===== src/rtl/regfile_sb.sv =====
// Integer register file with write-time load extension, optional bypass and
// registered reads, plus a busy-bit scoreboard for pending writebacks.
module regfile_sb #(
   parameter int XLEN     = 32,
   parameter int NREGS    = 32,
   parameter int AW       = $clog2(NREGS),
   parameter int BYPASS   = 1,
   parameter int REG_READ = 0
) (
   input  logic            clk,
   input  logic            rst,
   input  logic [AW-1:0]   rs1_addr,
   input  logic [AW-1:0]   rs2_addr,
   input  logic            rd_req,
   output logic [XLEN-1:0] rs1_data,
   output logic [XLEN-1:0] rs2_data,
   output logic            rd_valid,
   input  logic            wr_en,
   input  logic [AW-1:0]   wr_addr,
   input  logic [XLEN-1:0] wr_data,
   input  logic [1:0]      wr_size,
   input  logic            wr_unsigned,
   input  logic            rsv_en,
   input  logic [AW-1:0]   rsv_addr,
   output logic            rs1_busy,
   output logic            rs2_busy,
   output logic            any_busy
);

   logic [XLEN-1:0]  regs [NREGS];
   logic [NREGS-1:0] busy;
   logic [NREGS-1:0] busy_next;
   logic [XLEN-1:0]  ext_data;
   logic [XLEN-1:0]  rs1_comb;
   logic [XLEN-1:0]  rs2_comb;
   logic             wr_hit;
   logic             rsv_hit;
   logic             byp1;
   logic             byp2;
   logic             fill_b;
   logic             fill_h;

   assign wr_hit  = wr_en && (wr_addr != '0);
   assign rsv_hit = rsv_en && (rsv_addr != '0);
   assign fill_b  = ~wr_unsigned & wr_data[7];
   assign fill_h  = ~wr_unsigned & wr_data[15];

   always_comb begin
      case (wr_size)
         2'b00:   ext_data = {{(XLEN-8){fill_b}}, wr_data[7:0]};
         2'b01:   ext_data = {{(XLEN-16){fill_h}}, wr_data[15:0]};
         default: ext_data = wr_data;
      endcase
   end

   assign byp1     = (BYPASS != 0) && wr_hit && (wr_addr == rs1_addr);
   assign byp2     = (BYPASS != 0) && wr_hit && (wr_addr == rs2_addr);
   assign rs1_comb = byp1 ? ext_data : regs[rs1_addr];
   assign rs2_comb = byp2 ? ext_data : regs[rs2_addr];

   // A same-address reserve keeps the bit set, so only hide busy when no new producer issued.
   assign rs1_busy = busy[rs1_addr] & ~(byp1 & ~(rsv_hit && (rsv_addr == rs1_addr)));
   assign rs2_busy = busy[rs2_addr] & ~(byp2 & ~(rsv_hit && (rsv_addr == rs2_addr)));
   assign any_busy = |busy;

   // Clear on writeback first, then set on reserve so the reserve wins on a collision.
   always_comb begin
      busy_next = busy;
      if (wr_hit) begin
         busy_next[wr_addr] = 1'b0;
      end
      if (rsv_hit) begin
         busy_next[rsv_addr] = 1'b1;
      end
      busy_next[0] = 1'b0;
   end

   always_ff @(posedge clk) begin
      if (rst) begin
         for (int i = 0; i < NREGS; i++) begin
            regs[i] <= '0;
         end
         busy <= '0;
      end else begin
         if (wr_hit) begin
            regs[wr_addr] <= ext_data;
         end
         busy <= busy_next;
      end
   end

   generate
      if (REG_READ != 0) begin : g_reg_read
         logic [XLEN-1:0] rs1_q;
         logic [XLEN-1:0] rs2_q;
         logic            valid_q;

         always_ff @(posedge clk) begin
            if (rst) begin
               rs1_q   <= '0;
               rs2_q   <= '0;
               valid_q <= 1'b0;
            end else begin
               valid_q <= rd_req;
               if (rd_req) begin
                  rs1_q <= rs1_comb;
                  rs2_q <= rs2_comb;
               end
            end
         end

         assign rs1_data = rs1_q;
         assign rs2_data = rs2_q;
         assign rd_valid = valid_q;
      end else begin : g_comb_read
         logic unused_rd_req;
         assign unused_rd_req = rd_req;
         assign rs1_data      = rs1_comb;
         assign rs2_data      = rs2_comb;
         assign rd_valid      = 1'b1;
      end
   endgenerate

endmodule


===== config.mk =====
export PLATFORM = asap7
export DESIGN_NAME = regfile_sb
export DESIGN_NICKNAME = d
export VERILOG_FILES = /design/src/rtl/regfile_sb.sv
export SDC_FILE = /design/constraint.sdc
export NUM_CORES = 2
export LEC_CHECK = 0
export ABC_AREA = 1
export BUFFER_PORTS_ARGS = -buffer_cell BUFx2_ASAP7_75t_R
export CAP_MARGIN = 10
export CORE_ASPECT_RATIO = 0.75
export CORE_MARGIN = 2
export CORE_UTILIZATION = 45
export CORNER = WC
export CTS_BUF_LIST = BUFx16f_ASAP7_75t_R
export DETAILED_ROUTE_END_ITERATION = 6
export GPL_ROUTABILITY_DRIVEN = 0
export GPL_TIMING_DRIVEN = 0
export SLEW_MARGIN = 10
export SYNTH_ARGS = -nofsm -noshare
export SYNTH_HDL_FRONTEND = slang
export SYNTH_SLANG_ARGS = --single-unit

===== constraint.sdc =====
# times in ps, capacitances in fF
create_clock -name clk -period 530 [get_ports clk]
set_input_delay 53 -clock clk [delete_from_list [all_inputs] [get_ports clk]]
set_output_delay 53 -clock clk [all_outputs]
set_load 1 [all_outputs]

==> summary.md <==
| Metric | Value |
|---|---|
| Status | `finished, violations left` |
| Violated checks | `negative setup slack` |
| Gate power share | `0.230` |
| Gate Count Post-Synth | `slightly above 8000` |
| WP data required | `477 ps` |
| M4 usage in global routing | `0.159` |
| Total CTS buffers | `58` |
| Worst hold slack | `approximately 13 ps` |
| Final Util | `0.490` |
| Synth area leaders | `DFFHQNx1 (30%), OAI21x1 (15%), NAND2x1 (9.3%)` |
| Top-area cell type share of the netlist area | `0.297` |
| Final hold violation count | `0` |
| N_diodes | `0` |
| Antenna Nets Post-Route | `0` |
| Sequential share of power | `0.438` |
| Main synth FF type | `DFFHQNx1` |
| Switching component of the power | `1.39 mW` |
| Detailed-route vias per instance | `9.39` |
| Internal | `roughly 2.8 mW` |
| Most common cell in the synthesized netlist | `OAI21x1` |
| DRC viols | `0` |
| Asr flop ratio synth | `0` |
| Area post-placement | `1020 µm²` |
| Cell Chain, Critical Path | `AO21x2 > NOR2x1 > OAI21x1 > NAND3x1 > AOI21x1 > AOI21x1 > BUFx3` |
| Root Buffer | `BUFx16f` |
| Largest net degree at the start of global routing | `24` |
| Unrepaired setup endpoints after global routing | `yes` |
| Synthesized net count | `8321` |
| Routed vias | `between 80000 and 90000` |
| Max-slew violation count | `0` |
| Number of synthesized register bits | `1023` |
| CTS tree | `done` |
| Tightest Pin Transition | `248 ps` |
| Top cell type by total area after synthesis | `DFFHQNx1` |
| Tot GR Track Use | `0.194` |
| Worst min path class | `in2reg` |
| Worst setup EP type | `output port` |
| Starting Density | `0.455` |
| Slowest cell on crit path | `DFFHQNx2` |
| Unique masters post-synth | `39` |
| Final std cell area, no fill | `around 1100 µm²` |
| Setup-failing EPs final | `66` |
| Port-buffer cells | `between 100 and 150` |
| Switching Fraction | `0.331` |
| Leakage | `13100 nW` |
| Final worst slack | `-68.1 ps` |
| Worst Setup Start Kind | `flop` |
| Initial DRT Pass Iterations | `5` |
| Category of the most critical setup path | `reg2out` |
| Most Crowded Layer GR | `M2` |
| Clk_skew | `0 ps` |
| Fin Setup TNS | `-1835 ps` |
| Die H | `44.9 µm` |
| PwrDens | `3870 nW/µm²` |
| Synth top cells by count | `OAI21x1 (1249), INVx1 (1064), NAND2x1 (1061), DFFHQNx1 (1023), AOI21x1 (700)` |
| Die area | `2630 µm²` |
| Wirelength per Cell | `4.93 µm` |
| Clock Latency Late Sink | `139 ps` |
| M2 Usage GRT | `0.408` |
| Period utilisation layout | `1.13` |
| Vias in the first global route | `67600` |
| Yosys Warn Count | `1` |
| Core area | `approximately 2200 µm²` |
| Nets | `8628` |
| Share of layout cells above drive strength 1 | `0.201` |
| Worst-path maximum fanout | `3` |
| DRT iter0 DRCs | `1677` |
| I/O pins | `between 100 and 150` |
| Row cnt | `150` |
| Cell with the most instances on the worst path | `AOI21x1` |
| Max-cap viol count | `0` |
| Crit path time final | `about 600 ps` |
| Max VDD drop | `4.09 mV` |
| H-tree levels | `2` |
| Die Width | `58.5 µm` |
| Relative slew slack | `0.226` |
| Mapped Area | `1000 µm²` |
| Routed WL | `about 45 mm` |
| Detail Placement HPWL | `around 35 mm` |
| CP max stage delay | `134 ps` |
| Global-route wire length before repair | `56.6 mm` |
| Area Growth Syn to Fin | `7.82%` |
| GRT overflow | `0` |
| Seq/Total Area, Yosys | `0.297` |
| Fillcell total | `11600` |
| Syn avg cell area | `between 0.1 and 0.15 µm²` |
| Fmax | `1670 MHz` |
| Clock group share of total power | `0.333` |
| Clock tree buffer depth | `3` |
| Non-filler instance count after layout | `9067` |
| GR Util M3 | `0.338` |
| Clock sink total | `~1000` |
| Clock-pin slew of the registers on the worst-case setup and hold paths | `27 ps` |
| CP arrival | `545 ps` |
| Placed Cells incl. Taps | `8821` |
state kept, by name, indices dropped and copies added, names as in the netlist:
name,flops
regs,992
busy,31
worst max-delay path, delay by kind of cell (launching register included):
| family | cells | cell delay [ps] |
|---|---|---|
| buffers and inverters | 1 | 39 |
| flip-flops | 1 | 134 |
| AND/OR/NAND/NOR | 2 | 62 |
| AO/OA/AOI/OAI | 4 | 160 |
cells in the final DEF, fill, tap and decap left out, types with 5 or more instances in the layout:
cell type,n
NAND3x1,91
OAI22x1,33
NOR2x1,421
AO32x1,10
BUFx16f,64
NAND2x2,41
OA22x2,6
OR3x1,17
AOI21x1,700
BUFx4f,76
AND4x1,10
AND2x2,470
OA21x2,13
NAND3x2,6
INVx3,7
BUFx2,501
AO22x1,288
DFFHQNx1,1022
AND2x4,7
BUFx5,12
XNOR2x2,15
BUFx6f,103
BUFx3,283
NAND2x1,1041
XOR2x2,5
OR4x1,18
BUFx4,13
AOI211x1,473
AND3x1,78
OAI21x1,1249
INVx2,24
INVx1,1067
NOR2x2,14
BUFx12f,50
AO21x1,361
INVx5,7
final timing paths:
| kind | from | end | slack, ps | cells after the start |
|---|---|---|---|---|
| max | regs[31][31]$_SDFFCE_PN0P_ | rs2_data[31] | -68 | 7 |
| min | rsv_addr[4] | busy[23]$_SDFF_PP0_ | 13 | 4 |
| max reg2reg | regs[31][31]$_SDFFCE_PN0P_ | regs[31][31]$_SDFFCE_PN0P_ | 270 | 4 |
| min reg2reg | regs[2][6]$_SDFFCE_PN0P_ | regs[2][6]$_SDFFCE_PN0P_ | 78 | 1 |
power groups by stage:
stage | clock network (mW) | logic [mW] | registers, mW
detailed placement | 0 | 0.864 | 1.90
global route | 1.42 | 0.959 | 1.83
global placement | 0 | 0.860 | 1.90
finish | 1.39 | 0.960 | 1.83
floorplan | 0 | 0.597 | 1.89
CTS | 1.37 | 0.899 | 1.83
metal layers:
layer / vias to the layer above / wire [µm]
M4: 1252 / 9470
M1: 27800 / -
M6: 17 / 569
M3: 8710 / 18400
M5: 207 / 1660
M2: 47200 / 14600
M7: - / 64
through the flow:
| stage | power (mW) | worst slack [ps] |
|---|---|---|
| floorplan | 2.49 | 88.6 |
| global placement | 2.76 | -212 |
| detailed placement | 2.76 | -217 |
| CTS | 4.10 | -56.3 |
| global route | 4.22 | -68.8 |
| finish | 4.18 | -68.1 |
cell families after synthesis:
family / count (synthesis) / share of synthesized area
AOI/OAI and AO/OA: 3136 / 0.387
xor gates and xnor gates: 20 / 0.00320
buffers and inverters: 1864 / 0.110
DFF: 1023 / 0.297
other: 1 / 0.0000436
and+or+nand+nor: 2217 / 0.203
repair_timing:
action	in CTS	in global routing
setup buffers	63	53
endpoints found under the setup margin	66	66
gates cloned	0	6
resized for setup	601	215
hold endpoints to repair	22	0
hold buffers	18	0
pin swaps	223	195
layout make-up:
cell class	count	area (µm²)	area share
flip-flops and latches	1023	298	0.276
well taps	452	13.2	0.0122
tie cells	1	0.0437	0.0000405
plain buffers	793	80.9	0.0748
multi-input cells	5373	597	0.552
repair buffers	248	20.7	0.0191
clock inverters	43	3.24	0.00299
inverters	1070	47.2	0.0436
clock buffers	64	20.5	0.0190
Note: power is estimated with default switching activity, not from simulation.
